### config.mk
export PLATFORM = asap7
export DESIGN_NAME = pipe_mem_arbiter
export DESIGN_NICKNAME = d
export VERILOG_FILES = /design/src/rtl/pipe_mem_arbiter_pkg.sv /design/src/rtl/pipe_mem_arbiter_rr_pick.sv /design/src/rtl/pipe_mem_arbiter.sv
export SDC_FILE = /design/constraint.sdc
export NUM_CORES = 1
export LEC_CHECK = 0
export ABC_AREA = 1
export BUFFER_PORTS_ARGS = -buffer_cell BUFx4_ASAP7_75t_R
export CORE_AREA = 1 1 8.6 8.8
export CORNER = BC
export DETAILED_ROUTE_END_ITERATION = 16
export DIE_AREA = 0 0 9.6 9.8
export GPL_ROUTABILITY_DRIVEN = 0
export PLACE_DENSITY = 0.82
export SETUP_SLACK_MARGIN = 5.0
export SLEW_MARGIN = 20
export SYNTH_ARGS = -nofsm -noshare
export SYNTH_HDL_FRONTEND = slang
export SYNTH_SLANG_ARGS = --single-unit
### constraint.sdc
# times in ps, capacitances in fF
create_clock -name clk -period 280 [get_ports clk]
set_clock_uncertainty 15 [all_clocks]
set_input_delay 0 -clock clk [delete_from_list [all_inputs] [get_ports clk]]
set_output_delay 0 -clock clk [all_outputs]
set_load 0.5 [all_outputs]
### src/rtl/pipe_mem_arbiter_pkg.sv
// Shared constants for the buffer-memory arbiter: default requester indices and
// the index-width helper used to size owner/burst registers.
package pipe_mem_arbiter_pkg;

    localparam int REQ_PIPE_IN  = 0;
    localparam int REQ_RX       = 1;
    localparam int REQ_PIPE_OUT = 2;

    // Width needed to hold an index 0..n-1, never less than one bit.
    function automatic int idx_width(input int n);
        return (n <= 2) ? 1 : $clog2(n);
    endfunction

endpackage

### src/rtl/pipe_mem_arbiter_rr_pick.sv
// Combinational round-robin picker: first set request scanning from start,
// wrapping around, returned both one-hot and as an index.
module rr_pick #(
    parameter int N  = 3,
    parameter int IW = 2
) (
    input  logic [N-1:0]  req,
    input  logic [IW-1:0] start,
    output logic [N-1:0]  pick_oh,
    output logic [IW-1:0] pick_idx,
    output logic          pick_any
);

    int j;

    always_comb begin
        pick_oh  = '0;
        pick_idx = '0;
        pick_any = 1'b0;
        j        = 0;
        for (int k = 0; k < N; k++) begin
            j = (int'(start) + k) % N;
            if (!pick_any && req[j]) begin
                pick_any   = 1'b1;
                pick_oh[j] = 1'b1;
                pick_idx   = IW'(j);
            end
        end
    end

endmodule

### src/rtl/pipe_mem_arbiter.sv
// Round-robin, burst-bounded arbiter sharing one single-port sync-read RAM.
// Optional `ARB_STATS_EN adds saturating per-requester grant counters.
module pipe_mem_arbiter
    import pipe_mem_arbiter_pkg::*;
#(
    parameter int MEM_ADDR_WIDTH = 5,
    parameter int MEM_DATA_WIDTH = 16,
    parameter int N_REQ          = 3,
    parameter int MAX_BURST      = 4
) (
    input  logic                              clk,
    input  logic                              rst_n,
    input  logic [N_REQ-1:0]                  req,
    input  logic [N_REQ-1:0]                  we,
    input  logic [N_REQ*MEM_ADDR_WIDTH-1:0]   addr,
    input  logic [N_REQ*MEM_DATA_WIDTH-1:0]   wdata,
    output logic [N_REQ-1:0]                  gnt,
    output logic [N_REQ-1:0]                  rvalid,
    output logic [MEM_DATA_WIDTH-1:0]         rdata,
    output logic                              mem_en,
    output logic                              mem_we,
    output logic [MEM_ADDR_WIDTH-1:0]         mem_addr,
    output logic [MEM_DATA_WIDTH-1:0]         mem_wdata,
    input  logic [MEM_DATA_WIDTH-1:0]         mem_rdata
`ifdef ARB_STATS_EN
    ,
    input  logic                              stats_clr,
    output logic [N_REQ*16-1:0]               grant_cnt
`endif
);

    localparam int IW = idx_width(N_REQ);
    localparam int BW = idx_width(MAX_BURST);
    localparam logic [BW-1:0] BURST_LAST = BW'(MAX_BURST - 1);

    logic [IW-1:0]    owner_q, owner_d, start_idx, pick_idx, sel_idx;
    logic [BW-1:0]    burst_cnt_q, burst_cnt_d;
    logic [N_REQ-1:0] rd_pend_q, rd_pend_d, pick_oh;
    logic             hold_q, hold_d;
    logic             pick_any, keep_owner;

    assign start_idx = (owner_q == IW'(N_REQ - 1)) ? '0 : owner_q + IW'(1);

    rr_pick #(
        .N  (N_REQ),
        .IW (IW)
    ) u_rr_pick (
        .req      (req),
        .start    (start_idx),
        .pick_oh  (pick_oh),
        .pick_idx (pick_idx),
        .pick_any (pick_any)
    );

    // hold_q is clear out of reset so the reset owner cannot extend a burst it
    // never started; the first grant then goes round-robin from requester 0.
    always_comb begin
        owner_d     = owner_q;
        burst_cnt_d = burst_cnt_q;
        hold_d      = hold_q;
        sel_idx     = owner_q;
        gnt         = '0;
        keep_owner  = hold_q && req[owner_q] && (burst_cnt_q < BURST_LAST);
        if (keep_owner) begin
            gnt[owner_q] = 1'b1;
            burst_cnt_d  = burst_cnt_q + BW'(1);
        end else if (pick_any) begin
            gnt         = pick_oh;
            sel_idx     = pick_idx;
            owner_d     = pick_idx;
            burst_cnt_d = '0;
        end
        if (!rst_n) begin
            gnt = '0;
        end
        if (|gnt) begin
            hold_d = 1'b1;
        end
        mem_en    = |gnt;
        mem_we    = mem_en & we[sel_idx];
        mem_addr  = addr[int'(sel_idx)*MEM_ADDR_WIDTH +: MEM_ADDR_WIDTH];
        mem_wdata = wdata[int'(sel_idx)*MEM_DATA_WIDTH +: MEM_DATA_WIDTH];
        rd_pend_d = gnt & ~we;
    end

    always_ff @(posedge clk) begin
        if (!rst_n) begin
            owner_q     <= IW'(N_REQ - 1);
            burst_cnt_q <= '0;
            rd_pend_q   <= '0;
            hold_q      <= 1'b0;
        end else begin
            owner_q     <= owner_d;
            burst_cnt_q <= burst_cnt_d;
            rd_pend_q   <= rd_pend_d;
            hold_q      <= hold_d;
        end
    end

    // Gating with rst_n hides a read that was granted just before reset.
    assign rvalid = rd_pend_q & {N_REQ{rst_n}};
    assign rdata  = mem_rdata;

`ifdef ARB_STATS_EN
    logic [N_REQ*16-1:0] grant_cnt_q, grant_cnt_d;

    always_comb begin
        grant_cnt_d = grant_cnt_q;
        for (int i = 0; i < N_REQ; i++) begin
            if (stats_clr) begin
                grant_cnt_d[i*16 +: 16] = '0;
            end else if (gnt[i] && (grant_cnt_q[i*16 +: 16] != 16'hFFFF)) begin
                grant_cnt_d[i*16 +: 16] = grant_cnt_q[i*16 +: 16] + 16'd1;
            end
        end
    end

    always_ff @(posedge clk) begin
        if (!rst_n) begin
            grant_cnt_q <= '0;
        end else begin
            grant_cnt_q <= grant_cnt_d;
        end
    end

    assign grant_cnt = grant_cnt_q;
`endif

endmodule

==> results.sh, run 1 <==
export IMPL_required_ps=265
export IMPL_cts_tree="built"
export IMPL_root_buffer="BUFx2"
export IMPL_track_usage=0.108
export IMPL_syn_num_nets=309
export IMPL_wl_m3_um=402
export IMPL_dr_pass1_iters=2
export IMPL_clockBufferDepth=2
export IMPL_core_area_um2=57.2
export IMPL_drc=0
export IMPL_final_area_um2=44.1
export IMPL_cts_buffers=3
export IMPL_grt_pass1_wl_um=1280
export IMPL_rows=28
export IMPL_final_cell_count_no_fill=436
export IMPL_crit_family="buffers and inverters"
export IMPL_gr_total_overflow=0
export IMPL_fin_setup_tns_ps=-88.3
export IMPL_whs_ps=1.52
export IMPL_viasPerCell=6.12
export IMPL_synth_cell_type_count=29
export IMPL_finalNetCount=469
export IMPL_routed_wl_um=814
export IMPL_hp_class="in -> reg"
export IMPL_pin_count=132
export IMPL_ys_ff_latch=8
export IMPL_ant_nets=0
export IMPL_path_buf_inv=5
export IMPL_criticalPathCategory="reg -> out"
export IMPL_max_stage_delay_ps=45
export IMPL_worst_pin_slew_ps=62.0
export IMPL_rsz0062_at_grt="true"
export IMPL_drt_iter0_markers=18
export IMPL_drt_m2_wl_um=237
export IMPL_crit_path_end_kind="primary output"
export IMPL_syn_area_per_cell_um2=0.114
export IMPL_synth_area_um2=25.2
export IMPL_fillerInstances=238
export IMPL_p_per_area_nw_per_um2=39600
export IMPL_setup_viol_count_final=22
export IMPL_yosysWarnings=1
export IMPL_dpl_cell_count=352
export IMPL_crit_path_start_kind="flop"
export IMPL_clock_sinks=8
export IMPL_power_w=0.00175
export IMPL_critPathMaxFanout=7
export IMPL_clock_latency_ps=28
export IMPL_syn_to_final_growth_pct=74.8
export IMPL_wl_m4_um=91
export IMPL_netlist_instances=222
export IMPL_htreeDepth=1
export IMPL_numPortBuffers=99
export IMPL_die_h_um=9.80
export IMPL_cp_slowest_cell="DFFHQNx1"
export IMPL_min_period_over_period=1.02
export IMPL_ir_worst_vdd_mv=12.2
export IMPL_status="finished, violations left"
export IMPL_violations="setup timing"
export IMPL_grt_pass1_vias=2736
export IMPL_die_w_um=9.60
export IMPL_place_hpwl_um=534
export IMPL_maxCapViolCount=0
export IMPL_maxSlewHeadroom=0.806
export IMPL_clk_pin_slew_ps=12
export IMPL_layout_setup_ws_ps=-5.37
export IMPL_crit_path_cell_trace="BUFx6f > NAND2x2 > AOI21x1 > OAI21x1 > NOR2x2 > INVx3 > AO21x2 > NAND2x2 > BUFx6f > BUFx12f > NOR2x1 > AOI211x1 > BUFx4f"
export IMPL_grt_max_degree=13
export IMPL_routedWlPerCell_um=1.87
export IMPL_place_area_um2=34.7
export IMPL_fmax_ghz=3.50
export IMPL_multi_input_area_um2=19.9
export IMPL_initial_core_util=0.442
export IMPL_antenna_cells=0
export IMPL_slew_viol_final=0
export IMPL_period_needed_ps=285
export IMPL_drive_above_1_share=0.600
export IMPL_die_area_um2=94.1
export IMPL_worstPathArrival_ps=270
export IMPL_synth_seq_area_share=0.0924
export IMPL_num_vias=2668
export IMPL_leakage_nw=27.9
export IMPL_hold_viol=0
export IMPL_seqCellArea_um2=2.33
==> worst min-delay path, cell delays in order <==
cell,delay (ps)
BUFx2,10
BUFx4,19
OA211x2,26
==> final cells by class <==
class / instances / area share
repair buffers: 184 / 0.424
well taps: 56 / 0.0370
clock buffers: 3 / 0.00496
multi-input cells: 160 / 0.451
inverters: 23 / 0.0264
repair inverters: 2 / 0.00430
flip-flops and latches: 8 / 0.0529
==> path summary, 6_finish.rpt <==
kind                         start                     endpoint  slack (ps)  depth (start not counted)
max          owner_q[0]$_SDFF_PN0_                  mem_addr[4]          -5                         13
min                          rst_n  burst_cnt_q[0]$_SDFFE_PN0P_           2                          3
max reg2reg  owner_q[0]$_SDFF_PN0_        owner_q[1]$_SDFF_PN1_          23                         13
min reg2reg    hold_q$_SDFFE_PN0P_          hold_q$_SDFFE_PN0P_          26                          1
==> cell families (layout without fill, tap and decap cells) <==
group / Yosys count / after routing / share of synthesized area
flip-flops: 8 / 8 / 0.0924
AND/OR/NAND/NOR: 96 / 96 / 0.397
buffers and inverters: 54 / 212 / 0.165
AO/OA/AOI/OAI: 64 / 64 / 0.345
==> synth_stat cells <==
master | number | area, µm²
INVx2 | 1 | 0.0583
BUFx4f | 1 | 0.117
INVx4 | 1 | 0.0875
NOR3x1 | 1 | 0.160
OR5x1 | 2 | 0.233
AND3x1 | 1 | 0.0875
AO21x1 | 2 | 0.175
INVx3 | 2 | 0.146
AOI221x1 | 1 | 0.204
NAND2x2 | 3 | 0.437
AOI211x1 | 21 | 3.67
AND2x2 | 4 | 0.350
AOI21x1 | 31 | 3.62
INVx1 | 19 | 0.831
AO21x2 | 1 | 0.102
OR4x1 | 1 | 0.102
OAI21x1 | 7 | 0.816
NOR2x1 | 57 | 4.99
NAND3x1 | 8 | 1.28
BUFx12f | 2 | 0.525
OR3x1 | 1 | 0.0875
NAND3x2 | 3 | 0.875
NAND2x1 | 13 | 1.14
OA211x2 | 1 | 0.117
BUFx6f | 4 | 0.583
NOR2x2 | 2 | 0.292
DFFHQNx1 | 8 | 2.33
BUFx3 | 5 | 0.437
BUFx2 | 19 | 1.39
==> cells in the final DEF, fill, tap and decap left out <==
cell type,n
INVx5,1
NAND3x2,3
AOI211x1,21
NOR2x2,19
AND3x1,1
OR5x1,2
INVx3,3
AND2x2,4
OA211x2,1
NAND2x1,11
BUFx4f,9
NAND2x2,5
BUFx6f,8
BUFx2,47
AOI221x1,1
BUFx5,16
AO21x2,3
OR3x1,1
DFFHQNx1,8
INVx6,1
OAI21x1,7
INVx4,1
NOR2x1,40
OR4x1,1
INVx1,19
AOI21x1,31
BUFx12f,4
BUFx3,25
NOR3x1,1
BUFx10,2
NAND3x1,8
BUFx4,76
==> per-stage QoR <==
| stage | setup slack, ps | utilization |
|---|---|---|
| after global routing | -17.8 | 0.772 |
| after global placement | 3.76 | 0.608 |
| after CTS | -3.70 | 0.756 |
| after floorplan | 47.9 | - |
| final | -5.37 | 0.772 |
| after detailed placement | -0.386 | 0.608 |
==> power by group <==
group	switching, W	internal [W]	leakage (nW)
Clock	0.0000157	0.0000144	0.130
Sequential	0.0000136	0.0000691	1.28
Combinational	0.000791	0.000842	26.5
==> per-layer routing <==
| layer | part of all wire | track usage | vias to the layer above |
|---|---|---|---|
| M3 | 0.49 | 0.227 | 208 |
| M4 | 0.11 | 0.0555 | 91 |
| M6 | 0 | 0 | 0 |
| M7 | 0 | 0 | - |
| M1 | - | - | 1035 |
| M2 | 0.29 | 0.189 | 1334 |
| M5 | 0.10 | 0.0513 | 0 |
==> sequential cells by signal, summed over array words and instances (netlist names) <==
name	count
burst_cnt_q	2
hold_q	1
owner_q	2
rd_pend_q	3
==> timing repair <==
item                                    CTS  global route
setup buffers                            23             7
pin swaps                                13             4
resized for setup                        79             9
hold buffers                             43             0
cloned                                    8             0
hold endpoints to repair                 23             0
endpoints found under the setup margin   23            23
No activity file was read; power rests on OpenSTA's default activity.
==> run 2, diff against run 1 <==
- ABC_AREA: 1 -> default
- CORE_AREA: 1 1 8.6 8.8 -> 1 1 7.9 8.1
- DIE_AREA: 0 0 9.6 9.8 -> 0 0 8.9 9.1
==> run 2 against run 1 <==
Synthesized cell count shrank 21%. Total power shrank 84%. Via count shrank 20%. The flow now finishes without violations. Die area shrank 14%. Worst setup slack gained 15 ps. Wire length shrank 25%. Sequential share of layout area grew 2.1 points. Sequential cell count is the same.
==> results.sh, run 2 <==
export IMPL_worst_pin_slew_ps=49.8
export IMPL_synthFlopType="DFFHQNx1"
export IMPL_ys_ff_latch=8
export IMPL_syn_to_final_growth_pct=71.6
export IMPL_pin_count=132
export IMPL_synth_seq_area_share=0.126
export IMPL_routedWlPerCell_um=1.75
export IMPL_clockBufferDepth=2
export IMPL_pwr_share_clk=0.101
export IMPL_grt_max_degree=22
export IMPL_dr_pass1_iters=3
export IMPL_rsz0062_at_grt="false"
export IMPL_min_period_over_period=0.966
export IMPL_required_ps=265
export IMPL_gr_total_overflow=0
export IMPL_final_common_cell="BUFx4"
export IMPL_cts_tree="built"
export IMPL_setup_viol_count_final=0
export IMPL_maxSlewHeadroom=0.844
export IMPL_layout_setup_ws_ps=9.51
export IMPL_largest_reg_flops=3
export IMPL_die_w_um=8.90
export IMPL_antenna_cells=0
export IMPL_fmax_ghz=3.70
export IMPL_drt_iter0_markers=35
export IMPL_syn_num_nets=262
export IMPL_synth_xor_area_share=0
export IMPL_finalNetCount=384
export IMPL_synthSimpleGateAreaFrac=0.307
export IMPL_drc=0
export IMPL_switching_power_w=0.0000903
export IMPL_status="finished clean"
export IMPL_synth_cell_type_count=29
export IMPL_place_hpwl_um=444
export IMPL_worstPathArrival_ps=255
export IMPL_drive_above_1_share=0.590
export IMPL_clk_pin_slew_ps=12
export IMPL_yosysTopAreaCell="AO22x1"
export IMPL_core_area_um2=48.1
export IMPL_power_frac_seq=0.175
export IMPL_syn_area_per_cell_um2=0.105
export IMPL_crit_path_end_kind="primary output"
export IMPL_synth_fa_ha_area_frac=0.00711
export IMPL_synth_top_area_frac=0.149
export IMPL_slew_viol_final=0
export IMPL_period_needed_ps=270
export IMPL_num_vias=2140
export IMPL_routed_wl_um=608
export IMPL_grt_pass1_vias=2210
export IMPL_die_area_um2=81.0
export IMPL_regMostFlops="rd_pend_q"
export IMPL_synth_area_leaders="AO22x1, DFFHQNx1, AO21x1"
export IMPL_critPathMaxFanout=18
export IMPL_ant_nets=0
export IMPL_synth_compound_area_share=0.395
export IMPL_mostFrequentLayoutCells="BUFx4, BUFx2, AO21x1"
export IMPL_numPortBuffers=99
export IMPL_hold_viol=0
export IMPL_synth_commonest_cells="BUFx2, AO21x1, AND3x1"
export IMPL_swShare=0.316
export IMPL_synth_comb_area_leader="compound AO/OA/AOI/OAI gates"
export IMPL_die_h_um=9.10
export IMPL_htreeDepth=1
export IMPL_viasPerCell=6.17
export IMPL_cts_buffers=3
export IMPL_power_w=0.000286
export IMPL_maxCapViolCount=0
export IMPL_criticalPathCategory="reg -> out"
export IMPL_yosys_cell_count_top_type="BUFx2"
export IMPL_p_per_area_nw_per_um2=9020
export IMPL_netlist_instances=175
export IMPL_leakage_nw=19.9
export IMPL_ir_worst_vdd_mv=2.03
export IMPL_track_usage=0.0909
export IMPL_initial_core_util=0.383
export IMPL_clock_sinks=8
export IMPL_rows=26
export IMPL_p_int_w=0.000196
export IMPL_crit_path_start_kind="flop"
export IMPL_grt_pass1_wl_um=945
export IMPL_fin_setup_tns_ps=0
export IMPL_hp_class="in -> reg"
export IMPL_root_buffer="BUFx2"
export IMPL_dp_slack_ps=29.7
export IMPL_fin_util=0.658
export IMPL_synth_async_reset_ratio=0
export IMPL_synth_area_um2=18.5
export IMPL_clock_latency_ps=28
export IMPL_top_regs="rd_pend_q (3), burst_cnt_q (2), owner_q (2)"
export IMPL_p_comb_frac=0.724
export IMPL_yosysWarnings=1
[run 2: power groups by stage]
| stage | sequential [W] | clock [W] | combinational (W) |
|---|---|---|---|
| floorplan | 0.0000506 | 0 | 0.000112 |
| global placement | 0.0000511 | 0 | 0.000190 |
| detailed placement | 0.0000512 | 0 | 0.000191 |
| CTS | 0.0000500 | 0.0000288 | 0.000205 |
| global route | 0.0000501 | 0.0000308 | 0.000216 |
| finish | 0.0000499 | 0.0000289 | 0.000207 |
[run 2: worst max-delay path, cell delays in order, from the launching register on]
cell and delay, ps:
DFFHQNx1 44, OR2x2 24, AND2x2 24, MAJx2 24
OA21x2 27, BUFx6f 21, AND4x1 15, OA33x2 25
BUFx4 19
[run 2: timing repair]
item	CTS	global route
endpoints found under the setup margin	21	15
cloned	0	0
setup buffers	0	3
resized for setup	1	3
hold buffers	41	0
hold endpoints to repair	24	0
pin swaps	0	1
[run 2: through the flow]
step,hold slack [ps],cell area (µm²),cells
2_1_floorplan,-8.21,18.5,175
3_3_place_gp,-15.0,28.1,300
3_5_place_dp,-15.0,28.1,300
4_1_cts,1.86,31.3,344
5_1_grt,2.13,31.7,347
6_report,1.93,31.7,347
[run 2: routing by layer]
layer / share of wire / vias to the layer above / wire length [µm] / track usage
M7: 0 / - / 0 / 0
M6: 0 / 0 / 0 / 0
M5: 0.090 / 0 / 55 / 0.0426
M4: 0.15 / 67 / 90 / 0.0488
M3: 0.42 / 190 / 258 / 0.171
M2: 0.33 / 1016 / 203 / 0.183
M1: - / 867 / - / -
[run 2: cells by family (layout without fill, tap and decap cells)]
| logic type | after synthesis | in the layout |
|---|---|---|
| AOI/OAI and AO/OA | 64 | 64 |
| and+or+nand+nor | 60 | 60 |
| buffers and inverters | 42 | 162 |
| DFF | 8 | 8 |
| adders and majority gates | 1 | 1 |
[run 2: layout make-up]
type	count	area, µm²
tap	52	1.52
inverter	10	0.481
multi-input combinational	125	13.2
timing repair buffer	149	14.0
clock buffer	3	0.219
sequential	8	2.33
fill	288	16.5
[run 2: final timing paths]
kind,startpoint,to,slack [ps],cells after the start
worst max-delay path,burst_cnt_q[0]$_SDFFE_PN0P_,mem_we,10,8
worst max register to register,owner_q[1]$_SDFF_PN1_,hold_q$_SDFFE_PN0P_,50,7
worst min-delay path,we[2],rd_pend_q[2]$_SDFF_PN0_,2,5
worst min register to register,burst_cnt_q[0]$_SDFFE_PN0P_,burst_cnt_q[0]$_SDFFE_PN0P_,42,2
==> run 3, diff against run 2 <==
- CORE_AREA: 1 1 7.9 8.1 -> 1 1 10.1 10.3
- DIE_AREA: 0 0 8.9 9.1 -> 0 0 11.1 11.3
- PLACE_DENSITY: 0.82 -> 0.62
==> run 3 against run 2 <==
Hold slack got worse by 0.32 ps. Final cell count rose by 4.3%. Clock power barely moved. Non-clock buffer count fell by 1. Sequential cell count did not move. Core utilization fell by 27 points. Sequential power barely moved. Clock-buffer cell count did not move. Total power fell by 0.35%. Critical path type unchanged. Largest cell class unchanged. Largest power group unchanged. Highest routed layer unchanged.
==> results.sh, run 3 (synthesis gave the netlist of run 2 again) <==
export IMPL_status="finished clean"
export IMPL_die_w_um=11.1
export IMPL_slew_viol_final=0
export IMPL_fin_setup_tns_ps=0
export IMPL_crit_family="simple AND/OR/NAND/NOR gates"
export IMPL_p_int_w=0.000195
export IMPL_num_vias=2158
export IMPL_grt_pass1_wl_um=946
export IMPL_grt_pass1_vias=2139
export IMPL_regMostFlops="rd_pend_q"
export IMPL_clock_latency_ps=28
export IMPL_die_h_um=11.3
export IMPL_gr_total_overflow=0
export IMPL_initial_core_util=0.222
export IMPL_largest_reg_flops=3
export IMPL_ir_worst_vdd_mv=1.62
export IMPL_grt_max_degree=25
export IMPL_root_buffer="BUFx2"
export IMPL_leakage_nw=19.7
export IMPL_switching_power_w=0.0000900
export IMPL_p_comb_frac=0.721
export IMPL_wl_m3_um=250
export IMPL_worstPathArrival_ps=251
export IMPL_period_needed_ps=266
export IMPL_finalNetCount=383
export IMPL_criticalPathCategory="reg -> out"
export IMPL_numPortBuffers=99
export IMPL_viasPerCell=5.96
export IMPL_drive_above_1_share=0.588
export IMPL_wl_m4_um=71
export IMPL_drc=0
export IMPL_ant_nets=0
export IMPL_dr_pass1_iters=2
export IMPL_pin_count=132
export IMPL_maxSlewHeadroom=0.835
export IMPL_clock_sinks=8
export IMPL_cts_tree="built"
export IMPL_htreeDepth=1
export IMPL_mostFrequentLayoutCells="BUFx4, BUFx2, AO21x1"
export IMPL_p_per_area_nw_per_um2=8900
export IMPL_track_usage=0.0579
export IMPL_rows=34
export IMPL_routedWlPerCell_um=1.71
export IMPL_setup_viol_count_final=0
export IMPL_clockBufferDepth=2
export IMPL_maxCapViolCount=0
export IMPL_place_hpwl_um=475
export IMPL_routed_wl_um=618
export IMPL_antenna_cells=0
export IMPL_top_regs="rd_pend_q (3), burst_cnt_q (2), owner_q (2)"
export IMPL_whs_ps=1.61
export IMPL_die_area_um2=125
export IMPL_crit_path_cell_trace="OR2x2 > AND2x2 > MAJx2 > OA21x2 > BUFx3 > AND4x1 > OA33x2 > BUFx4"
export IMPL_hp_class="in -> reg"
export IMPL_worst_pin_slew_ps=52.7
export IMPL_drt_m2_wl_um=230
export IMPL_cp_slowest_cell="DFFHQNx1"
export IMPL_core_area_um2=83.3
export IMPL_final_common_cell="BUFx4"
export IMPL_min_period_over_period=0.951
export IMPL_max_stage_delay_ps=42
export IMPL_fmax_ghz=3.75
export IMPL_critPathMaxFanout=24
export IMPL_clk_pin_slew_ps=12
export IMPL_crit_path_start_kind="flop"
export IMPL_power_frac_seq=0.176
export IMPL_crit_path_end_kind="primary output"
export IMPL_pwr_share_clk=0.103
export IMPL_fillerInstances=434
export IMPL_cts_buffers=3
export IMPL_swShare=0.316
export IMPL_required_ps=265
export IMPL_hold_viol=0
export IMPL_rsz0062_at_grt="false"
export IMPL_drt_iter0_markers=62
export IMPL_path_buf_inv=2
export IMPL_syn_to_final_growth_pct=73.3
-- run 3: cell count changes in the layout (fill, tap and decap cells not counted), sizes merged --
cell  delta
BUF      -1
-- run 3: layout make-up --
type / count / area [µm²] / area share
well taps: 68 / 1.98 / 0.0620
clock buffers: 3 / 0.219 / 0.00684
multi-input cells: 125 / 13.2 / 0.411
inverters: 10 / 0.481 / 0.0150
repair buffers: 148 / 13.8 / 0.432
flip-flops and latches: 8 / 2.33 / 0.0729
-- run 3: stage by stage --
step	area (µm²)	worst slack (ps)	power, W	std cells	utilization
after global placement	28.5	29.5	0.000243	316	0.342
after global routing	32.0	6.61	0.000296	362	0.384
after detailed placement	28.5	26.2	0.000243	316	0.342
final	32.0	13.6	0.000285	362	0.384
after CTS	31.8	6.20	0.000286	360	0.382
after floorplan	18.5	71.3	0.000162	175	-
-- run 3: worst paths after layout --
kind                               start                          end  slack, ps  cells after the start
max          burst_cnt_q[1]$_SDFFE_PN0P_                       mem_we         14                      8
max reg2reg        owner_q[1]$_SDFF_PN1_          hold_q$_SDFFE_PN0P_         55                      6
min reg2reg  burst_cnt_q[1]$_SDFFE_PN0P_  burst_cnt_q[1]$_SDFFE_PN0P_         36                      2
min                                we[2]      rd_pend_q[2]$_SDFF_PN0_          2                      5
-- run 3: power groups by stage --
stage	logic (W)	registers (W)	clock network, W
2_1_floorplan	0.000112	0.0000506	0
3_3_place_gp	0.000191	0.0000515	0
3_5_place_dp	0.000192	0.0000516	0
4_1_cts	0.000206	0.0000503	0.0000296
5_1_grt	0.000215	0.0000503	0.0000311
6_report	0.000205	0.0000502	0.0000292
-- run 3: per-layer routing --
layer  GRT usage  vias to the layer above  share of wire
M7             0                        -              0
M3         0.101                      175           0.40
M6             0                        0              0
M1             -                      865              -
M2         0.127                     1042           0.37
M4        0.0304                       76           0.11
M5        0.0280                        0           0.11
-- run 3: what timing repair did --
action,in CTS,in global routing
resized for setup,1,1
setup buffers,0,2
hold buffers,41,0
endpoints found under the hold margin,24,0
pin swaps,0,1
endpoints found under the setup margin,21,19
-- run 3: worst reg2reg max path: cells and delay by family (launching register included) --
kind            cells  stage delay (ps)
simple gates        1               25
compound gates      5              124
flops               1               55
